===== config.mk =====
export PLATFORM = asap7
export DESIGN_NAME = ripple_sub_adder
export DESIGN_NICKNAME = d
export VERILOG_FILES = /design/src/rtl/ripple_sub_adder.sv
export SDC_FILE = /design/constraint.sdc
export NUM_CORES = 1
export LEC_CHECK = 0
export BUFFER_PORTS_ARGS = -buffer_cell BUFx2_ASAP7_75t_R
export CAP_MARGIN = 5
export CORE_AREA = 1.2 1.2 5.3 5.5
export CORNER = WC
export CTS_BUF_LIST = BUFx16f_ASAP7_75t_R
export DETAILED_ROUTE_END_ITERATION = 16
export DIE_AREA = 0 0 6.5 6.7
export GPL_ROUTABILITY_DRIVEN = 1
export GPL_TIMING_DRIVEN = 0
export PLACE_DENSITY_LB_ADDON = 0.2
export SYNTH_ARGS = -nofsm -noshare
export SYNTH_HDL_FRONTEND = slang
export SYNTH_SLANG_ARGS = --single-unit

===== constraint.sdc =====
# times in ps, capacitances in fF
create_clock -name clk -period 1000 [get_ports clk]
set_input_delay 50 -clock clk [delete_from_list [all_inputs] [get_ports clk]]
set_output_delay 50 -clock clk [all_outputs]
set_load 0.5 [all_outputs]

===== src/rtl/ripple_sub_adder.sv =====
// N-bit ripple-carry adder/subtractor with registered result and status flags.
// D=0 computes B+A, D=1 computes B-A as B + ~A + 1; all outputs load every cycle.
module ripple_sub_adder #(
    parameter int N = 4
) (
    input  logic         clk,
    input  logic         rst,
    input  logic [N-1:0] A,
    input  logic [N-1:0] B,
    input  logic         D,
    output logic [N-1:0] S,
    output logic         Cout,
    output logic         V,
    output logic         Z
);

    function automatic logic fa_sum(input logic a, input logic b, input logic cin);
        return a ^ b ^ cin;
    endfunction

    function automatic logic fa_carry(input logic a, input logic b, input logic cin);
        return (a & b) | (cin & (a ^ b));
    endfunction

    logic [N-1:0] a_cond;
    logic [N:0]   carry;
    logic [N-1:0] s_d;
    logic         cout_d;
    logic         v_d;
    logic         z_d;

    logic [N-1:0] s_q;
    logic         cout_q;
    logic         v_q;
    logic         z_q;

    // Inverting A and injecting D as the LSB carry turns the adder into B - A.
    assign a_cond   = A ^ {N{D}};
    assign carry[0] = D;

    for (genvar i = 0; i < N; i++) begin : g_cell
        assign s_d[i]     = fa_sum(a_cond[i], B[i], carry[i]);
        assign carry[i+1] = fa_carry(a_cond[i], B[i], carry[i]);
    end

    assign cout_d = carry[N];
    assign v_d    = carry[N-1] ^ carry[N];
    assign z_d    = (s_d == '0);

    always_ff @(posedge clk) begin
        if (rst) begin
            s_q    <= '0;
            cout_q <= 1'b0;
            v_q    <= 1'b0;
            z_q    <= 1'b1;
        end else begin
            s_q    <= s_d;
            cout_q <= cout_d;
            v_q    <= v_d;
            z_q    <= z_d;
        end
    end

    assign S    = s_q;
    assign Cout = cout_q;
    assign V    = v_q;
    assign Z    = z_q;

endmodule


==> metrics.txt, run 1 <==
Die Span X 6.50 um; antenna-violating nets left 0; Slew headroom 67.8%; crit path cell chain BUFx2, XNOR2x2, FAx1, INVx1, FAx1, FAx1, AND3x1, AO21x1; NumNets Final 77; Cells after Synth 41; Slowest-stage cell, CP FAx1; DP Area 7.22 sq um; Congestion Overflow GR 0; Worst Setup EP Z$_SDFF_PP1_; cell area power density 4050 nW/um^2; CP startpoint D; most frequent cells in the layout BUFx2 (17), INVx1 (16), DFFHQNx1 (7); Die Y 6.70 um; Synth Area per Inst 0.124 sq um; cell area after synthesis 5.10 sq um; first-pass GRT wire length 115 um; P_leak 89.7 nW; Worst Setup Start Kind primary input; Detailed Route Iter0 Violations 2; Comb pwr share 16.5%; Critical Path Most Common Cell FAx1; Inserted Clock Buffers 3; Int Power 0.0000270 W; wire length per cell 0.717 um; cts repair resizes 0; Synth area leaders DFFHQNx1 (40%), INVx1 (13%), FAx1 (12%); Yosys warning count 1; clock sinks 7; critical path arrival 451 ps; post-CTS setup buffers 0; DR DRC count 0; RSZ-0062 raised after global routing false; synthesis-stage register bit count 7; root buf cell BUFx16f; Placement Rows 15; hold buffers post-CTS 0; Post-Syn Nets 55; # port buffers 17; Total Routing Usage GR 2.31%; hold wc startpoint rst; Hold WC Path Type primary input to register; CTS tree built; Clock Pin Slew Worst Setup and Hold Paths 10 ps; simple-gate share of the synthesized area 16.9%; Boundary Pins 18; post-synth top area share 40.0%; Fin. Hold Viols 0; Final Power 0.0000333 W; Clk pwr share 59.5%; gr busiest metal M3; Setup TNS Final 0 ps; Initial Util 31.1%; GP Congestion 0.446; share of layout cells above drive strength 1 45.2%; Inserted Diodes 0; sequential area share after synthesis 40.0%; GR Layer Usage M2 3.00%; VDD IR max 1.30 mV; fin crit share 42.4%; largest family of logic cells by synthesized area simple AND/OR/NAND/NOR gates; largest net degree at the start of global routing 6; P_sw 0.00000614 W; xor-xnor portion of the synthesized cell area 12.6%; adder-cell share of the synthesized area 12.0%; final WL 66 um; Vias 310; Cell variety after synth 12; biggest area consumer among synthesized cells DFFHQNx1; Sequential Power Share 24.0%; CTS H-tree lvls 1; Compound-Gate Fraction of Synth Area 5.71%; Bufs on Longest Clock Path 2; Max stage delay on crit path 105 ps; status completed; critical path class primary input to register; M4 global-route usage 2.13%; 1st-pass router iterations 2; max cap viols 0; Slew Limit Fails 0; worst-path maximum fanout 4; min cycle time layout 424 ps; Critical Path RT 1027 ps; drt via density 3.37; Finished Cell Area 8.22 sq um; die area 43.6 sq um; commonest non-fill, non-tap cell in the layout BUFx2; switching share of power 18.5%; fmax 2360 MHz; Crit. End Element register; Worst Tran Pin Value 103 ps; floorplan core area 16.4 sq um; M3 Usage GRT 3.73%; area added between synthesis and finish 61.1%; Finish-stage setup viols 0; vias in the first global route 354
power by group through the flow:
stage	Sequential (W)	Combinational, W	Clock (W)
4_1_cts	0.00000799	0.00000559	0.0000200
3_3_place_gp	0.00000810	0.00000559	0
2_1_floorplan	0.00000809	0.00000373	0
3_5_place_dp	0.00000810	0.00000559	0
5_1_grt	0.00000804	0.00000591	0.0000204
6_report	0.00000799	0.00000548	0.0000198
worst min path at each step:
stage                 endpoint  slack, ps  depth (start not counted)
6_report       Cout$_SDFF_PP0_         31                          2
4_1_cts        Cout$_SDFF_PP0_         31                          2
3_5_place_dp   Cout$_SDFF_PP0_         82                          2
3_3_place_gp   Cout$_SDFF_PP0_         82                          2
2_1_floorplan  Cout$_SDFF_PP0_         43                          1
5_1_grt        Cout$_SDFF_PP0_         34                          2
synth_stat cells:
library cell / instances
AND2x2: 2
NAND2x1: 1
AND3x1: 2
OA21x2: 2
XNOR2x2: 3
NOR3x1: 1
AO21x1: 1
INVx1: 15
XOR2x2: 1
NOR2x1: 3
DFFHQNx1: 7
FAx1: 3
registers in the layout (all words and copies together) (netlist names):
name  flops
Cout      1
S         4
V         1
Z         1
final cells by class:
| class | instances | area (sq um) |
|---|---|---|
| fillers | 93 | 8.18 |
| clock inverters | 1 | 0.0437 |
| clock buffers | 3 | 0.962 |
| multi-input cells | 19 | 2.41 |
| inverters | 15 | 0.656 |
| repair buffers | 17 | 1.24 |
| well taps | 30 | 0.875 |
| flip-flops and latches | 7 | 2.04 |
per-stage QoR:
| stage | setup WS, ps | hold slack [ps] | utilization (%) | std cells |
|---|---|---|---|---|
| 3_5_place_dp | 515 | 81.8 | 44.0 | 88 |
| 3_3_place_gp | 515 | 81.9 | 44.0 | 88 |
| 6_report | 576 | 31.0 | 50.1 | 92 |
| 4_1_cts | 572 | 31.5 | 50.1 | 92 |
| 2_1_floorplan | 570 | 42.8 | - | 41 |
| 5_1_grt | 554 | 34.0 | 50.1 | 92 |
layer usage:
layer  up-vias  wire (um)
M4           8         15
M1         149          -
M2         130         18
M5           0         10
M7           -          0
M3          23         23
M6           0          0
worst max-delay path: cells and delay by family:
kind / cells / cell delay [ps]
xor+xnor: 1 / 61
buf+inv: 2 / 58
simple gates: 1 / 51
fa+ha+maj: 3 / 202
compound gates: 1 / 28
logic make-up after synthesis:
kind of cell,after synthesis
AOI/OAI and AO/OA,3
buffers and inverters,15
DFF,7
and+or+nand+nor,9
xor gates and xnor gates,4
adders and majority gates,3
Power figures use the tool's default switching activity.
==> run 2, diff against run 1 <==
- ABC_AREA: not set -> 1
- clock period: 1000 -> 370 ps (I/O delays scaled with it)
==> run 2 against run 1 <==
Against the previous run:
- global-route usage is 0.51 points higher
- area after synthesis increased by 8.6%
- non-clock buffer count is 4 higher
- die area unchanged
- total power rose to 2.8 times the previous value
- hold slack worse by 12 ps
- clock power increased to 2.7 times the previous value
- flip-flop and latch count stayed put
- final cell count increased by 7.6%
- sequential share of layout area is 2.8 points lower
- worst setup slack lost 560 ps
==> metrics.txt, run 2 <==
first-pass GRT wire length 135 um (was 115 um); hold wc startpoint A[0] (was rst); Die Span X 6.50 um (unchanged); fillers 95 (was 93); Congestion Overflow GR 0 (unchanged); # port buffers 16 (was 17); Synth Area per Inst 0.123 sq um (was 0.124 sq um); die area 43.6 sq um (unchanged); min cycle time layout 357 ps; Detailed Route Iter0 Violations 0 (was 2); Placement Rows 15 (unchanged); Hold WC Path Type primary input to register (unchanged); Post-synth ARST share 0% (unchanged); Critical Path RT 396 ps (was 1027 ps); drt via density 3.65 (was 3.37); synthesis-stage register bit count 7 (unchanged); Worst Setup Start Kind primary input (unchanged); Post-Syn Nets 59 (was 55); max cap viols 0 (unchanged); Clock Pin Slew Worst Setup and Hold Paths 10 ps (about the same); cell area after synthesis 5.54 sq um (was 5.10 sq um); Slew headroom 69.3% (was 67.8%); Synth top cells by count INVx1 (14), DFFHQNx1 (7), AND2x2 (5), NOR2x1 (5), FAx1 (3) (was INVx1 (15), DFFHQNx1 (7), FAx1 (3), NOR2x1 (3), XNOR2x2 (3)); sequential area share after synthesis 36.8% (was 40.0%); Hold Path Cell Cnt 3 (was 2); Cell variety after synth 13 (was 12); DP Area 7.70 sq um (was 7.22 sq um); Synth Flop Type DFFHQNx1 (unchanged); CP startpoint A[0] (was D); critical path class primary input to register (unchanged); post-synth top area share 36.8% (was 40.0%); share of layout cells above drive strength 1 50.7% (was 45.2%); Crit. End Element register (unchanged); commonest non-fill, non-tap cell in the layout BUFx2 (unchanged); Finished Cell Area 9.29 sq um (was 8.22 sq um); Boundary Pins 18 (unchanged); Slowest-stage cell, CP FAx1 (unchanged); Fin. Hold Viols 0 (unchanged); P_sw 0.0000178 W (was 0.00000614 W); Critical Path Most Common Cell FAx1 (unchanged); final WL 75 um (was 66 um); Bufs on Longest Clock Path 2 (unchanged); Int Power 0.0000754 W (was 0.0000270 W); max FFs per register 4 (unchanged); Cells after Synth 45 (was 41); HPWL after DPL 66 um; clock sinks 7 (unchanged); Comb pwr share 19.2% (was 16.5%); crit-path leading delay family adder cells (unchanged); DR DRC count 0 (unchanged); GR Layer Usage M2 3.61% (was 3.00%); root buf cell BUFx16f (unchanged); Slew Limit Fails 0 (unchanged); Yosys warning count 1 (unchanged); P_leak 109 nW (was 89.7 nW); Initial Util 33.8% (was 31.1%); vias in the first global route 379 (was 354); Total Routing Usage GR 2.82% (was 2.31%); CTS tree built (unchanged); NumNets Final 84 (was 77); status completed (unchanged); area added between synthesis and finish 67.6% (was 61.1%); Inserted Diodes 0 (unchanged); gr busiest metal M3 (unchanged); fmax 2800 MHz; M3 Usage GRT 4.57% (was 3.73%); fin crit share 96.6%; GP Congestion 0.446 (about the same); Inserted Clock Buffers 3 (unchanged); Finish-stage setup viols 0 (unchanged); largest net degree at the start of global routing 7 (was 6); Synth area leaders DFFHQNx1 (37%), FAx1 (11%), INVx1 (11%) (was DFFHQNx1 (40%), INVx1 (13%), FAx1 (12%)); Clk pwr share 57.8% (was 59.5%); M4 global-route usage 2.33% (was 2.13%); critical path arrival 383 ps (was 451 ps); antenna-violating nets left 0 (unchanged); Die Y 6.70 um (unchanged); CTS H-tree lvls 1 (unchanged); Worst Tran Pin Value 98.3 ps (was 103 ps); crit path cell chain BUFx12f, NOR2x2, AO21x1, FAx1, INVx1, FAx1, FAx1, INVx1, OR3x1, OAI21x1 (was BUFx2, XNOR2x2, FAx1, INVx1, FAx1, FAx1, AND3x1, AO21x1); most frequent cells in the layout BUFx2 (17), INVx1 (14), DFFHQNx1 (7) (was BUFx2 (17), INVx1 (16), DFFHQNx1 (7)); Hold Path Sink Z$_SDFF_PP1_ (was Cout$_SDFF_PP0_); biggest area consumer among synthesized cells DFFHQNx1 (unchanged); Sequential Power Share 23.1% (was 24.0%); Worst Path Buf+Inv 3 (was 2); VDD IR max 3.69 mV (was 1.30 mV); worst-path maximum fanout 3 (was 4); Vias 361 (was 310); RSZ-0062 raised after global routing true (was false); switching share of power 19.1% (was 18.5%); floorplan core area 16.4 sq um (unchanged); Max stage delay on crit path 86 ps (was 105 ps); cell area power density 10,000 nW/um^2 (was 4050 nW/um^2); count leader, synth INVx1 (unchanged); 1st-pass router iterations 1 (was 2); Setup TNS Final 0 ps (unchanged); wire length per cell 0.758 um (was 0.717 um)
## run 2: timing repair
item / in CTS / in global routing
endpoints found under the setup margin: 1 / 1
pin swaps: 1 / 8
hold endpoints to repair: 3 / 0
gates resized for setup: 0 / 8
hold buffers: 1 / 0
setup buffers: 1 / 2
## run 2: kinds of logic after synthesis
group                    count (synthesis)  synth area share (%)
AO/OA/AOI/OAI                            4                  7.89
XOR/XNOR                                 4                  11.6
adder cells (fa/ha/maj)                  3                  11.1
buffers and inverters                   15                  13.7
flip-flops                               7                  36.8
AND/OR/NAND/NOR                         12                  18.9
## run 2: metrics by stage
step	hold WS [ps]	total power, W	utilization, %	setup slack, ps	instances
floorplan	9.82	0.0000331	-	-50.8	45
global placement	45.8	0.0000378	46.9	-73.6	91
detailed placement	46.0	0.0000378	46.9	-72.3	91
CTS	19.1	0.0000928	54.0	1.56	97
global route	20.1	0.0000964	56.6	-8.13	99
finish	18.6	0.0000933	56.6	12.6	99
## run 2: worst max-delay path by stage
stage	to	cells past startpoint
after floorplan	Z$_SDFF_PP1_	9
after global placement	Z$_SDFF_PP1_	10
after detailed placement	Z$_SDFF_PP1_	10
after CTS	Z$_SDFF_PP1_	10
after global routing	Z$_SDFF_PP1_	10
final	Z$_SDFF_PP1_	10
## run 2: tightest hold or removal path: cells and delay by family
kind | cells | cell delay (ps)
compound gates | 1 | 13
xor+xnor | 1 | 34
buf+inv | 1 | 17
## run 2: cell type report
cell class                 instances  area (sq um)  share of cell area [%]
buffer                             1         0.262                    2.83
clock buffer                       3         0.962                    10.4
clock inverter                     1        0.0437                   0.471
inverter                          14         0.627                    6.75
multi-input combinational         23          2.80                    30.1
sequential                         7          2.04                    22.0
tap                               30         0.875                    9.42
timing repair buffer              20          1.68                    18.1
## run 2: power by group through the flow
stage | registers (W) | clock network (W) | logic [W]
2_1_floorplan | 0.0000218 | 0 | 0.0000113
3_3_place_gp | 0.0000218 | 0 | 0.0000160
3_5_place_dp | 0.0000218 | 0 | 0.0000160
4_1_cts | 0.0000215 | 0.0000544 | 0.0000169
5_1_grt | 0.0000217 | 0.0000555 | 0.0000192
6_report | 0.0000215 | 0.0000539 | 0.0000179
## run 2: routing by layer
layer,wire (um),vias to the layer above
M1,-,166
M2,20,164
M3,30,21
M4,13,10
M5,10,0
M6,0,0
M7,0,-
==> run 3, diff against run 2 <==
- CORE_AREA: 1.2 1.2 5.3 5.5 -> 2.5 2.5 6.6 6.8
- DIE_AREA: 0 0 6.5 6.7 -> 0 0 9.1 9.3
==> run 3 against run 2 <==
Against the previous run:
- total power shrank 0.18%
- non-clock buffer count grew 1
- die area grew 94%
- first-iteration DRC count grew 13
==> metrics.txt, run 3 (synthesis gave the netlist of run 2 again) <==
status completed (unchanged); commonest non-fill, non-tap cell in the layout BUFx2 (unchanged); CTS tree built (unchanged); Die Span X 9.10 um (was 6.50 um); crit-path leading delay family adder cells (unchanged); Setup TNS Final 0 ps (unchanged); Reg area 2.04 sq um (unchanged); critical path arrival 382 ps (was 383 ps); fmax 2800 MHz (about the same); drt via density 3.49 (was 3.65); Fin. Hold Viols 0 (unchanged); Slew headroom 70.1% (was 69.3%); VDD IR max 4.13 mV (was 3.69 mV); die area 84.6 sq um (was 43.6 sq um); fin crit share 96.4% (was 96.6%); Detailed Route Iter0 Violations 13 (was 0); Placement Rows 15 (unchanged); Congestion Overflow GR 0 (unchanged); HPWL after DPL 91.7 um (was 66 um); first-pass GRT wire length 145 um (was 135 um); critical path class primary input to register (unchanged); max FFs per register 4 (unchanged); GR Layer Usage M2 2.34% (was 3.61%); crit path cell chain BUFx12f, XNOR2x2, FAx1, INVx1, FAx1, FAx1, INVx1, OR3x1, OAI21x1 (was BUFx12f, NOR2x2, AO21x1, FAx1, INVx1, FAx1, FAx1, INVx1, OR3x1, OAI21x1); Critical Path RT 395 ps (was 396 ps); root buf cell BUFx16f (unchanged); Critical Path Most Common Cell FAx1 (unchanged); Vias 349 (was 361); CP Depth 9 (was 10); 1st-pass router iterations 2 (was 1); antenna-violating nets left 0 (unchanged); GP Congestion 0.436 (was 0.446); wire length per cell 0.950 um (was 0.758 um); largest net degree at the start of global routing 7 (unchanged); NumNets Final 85 (was 84); Hold WC Path Type primary input to register (unchanged); DR DRC count 0 (unchanged); worst-path maximum fanout 3 (unchanged); Final Power 0.0000931 W (was 0.0000933 W); cell area power density 10,100 nW/um^2 (was 10,000 nW/um^2); RSZ-0062 raised after global routing true (unchanged); CTS H-tree lvls 1 (unchanged); vias in the first global route 330 (was 379); Crit. End Element register (unchanged); Hold Path Cell Cnt 3 (unchanged); most frequent cells in the layout BUFx2 (19), INVx1 (15), DFFHQNx1 (7) (was BUFx2 (17), INVx1 (14), DFFHQNx1 (7)); Initial Util 33.8% (unchanged); Slowest-stage cell, CP FAx1 (unchanged); M3 Usage GRT 1.79% (was 4.57%); Inserted Diodes 0 (unchanged); Total Routing Usage GR 1.47% (was 2.82%); hold slack 17.4 ps (was 18.6 ps); Worst Tran Pin Value 95.6 ps (was 98.3 ps); area taken by multi-input logic gates 2.74 sq um (was 2.80 sq um); Boundary Pins 18 (unchanged); fillers 95 (unchanged); Die Y 9.30 um (was 6.70 um); Worst Path Buf+Inv 3 (unchanged); Max stage delay on crit path 87 ps (was 86 ps); area added between synthesis and finish 66.3% (was 67.6%); # port buffers 16 (unchanged); gr busiest metal M2 (was M3); post-layout util 56.2% (was 56.6%); min cycle time layout 357 ps (about the same); floorplan core area 16.4 sq um (unchanged); clock sinks 7 (unchanged); P_leak 106 nW (was 109 nW); final WL 95 um (was 75 um); Worst Setup Start Kind primary input (unchanged); Slew Limit Fails 0 (unchanged); M4 global-route usage 1.69% (was 2.33%); Bufs on Longest Clock Path 2 (unchanged); max cap viols 0 (unchanged); Inserted Clock Buffers 3 (unchanged); share of layout cells above drive strength 1 48.6% (was 50.7%); Finish-stage setup viols 0 (unchanged); Clock Pin Slew Worst Setup and Hold Paths 10 ps (about the same)
run 3: changes by cell type in the layout (fill, tap and decap cells not counted):
cell / before / now
NOR2x1: 4 / 5
BUFx2: 17 / 19
BUFx3: 2 / 0
NOR2x2: 1 / 0
INVx2: 1 / 0
INVx1: 14 / 15
BUFx6f: 0 / 2
BUFx12f: 2 / 1
run 3: final cells by class:
cell class	count	area share, %
Multi-Input combinational cell	23	29.7
Inverter	14	6.65
Sequential cell	7	22.2
Timing Repair Buffer	21	18.2
Buffer	1	2.85
Clock inverter	1	0.475
Clock buffer	3	10.4
Tap cell	30	9.49
run 3: repair_timing:
item,in CTS,in global routing
endpoints found under the hold margin,3,0
endpoints found under the setup margin,1,1
pin swaps,6,7
hold buffers,1,0
resized for setup,2,4
setup buffers,2,2
run 3: where the power goes:
group	internal [W]	switching, W
Clock	0.0000440	0.00000961
Sequential	0.0000210	0.000000512
Combinational	0.0000104	0.00000748
run 3: tightest hold or removal path: stages:
cell	delay (ps)
BUFx2	19
BUFx2	30
AOI21x1	14
run 3: metal layers:
layer / wire, um / share of wire (%) / up-vias
M6: 0 / 0 / 0
M5: 12 / 13 / 0
M2: 26 / 27 / 152
M1: - / - / 168
M3: 30 / 32 / 21
M4: 25 / 26 / 8
M7: 0 / 0 / -
run 3: path summary, 6_finish.rpt:
kind	from	slack, ps	to
worst max-delay path	D	13	Z$_SDFF_PP1_
worst min-delay path	rst	17	V$_SDFF_PP0_
run 3: stage by stage:
stage	cells	area, sq um	setup WS [ps]
after floorplan	45	5.66	-50.8
after global placement	91	7.70	-74.2
after detailed placement	91	7.70	-76.7
after CTS	98	8.97	1.99
after global routing	100	9.21	-6.51
final	100	9.21	13.1
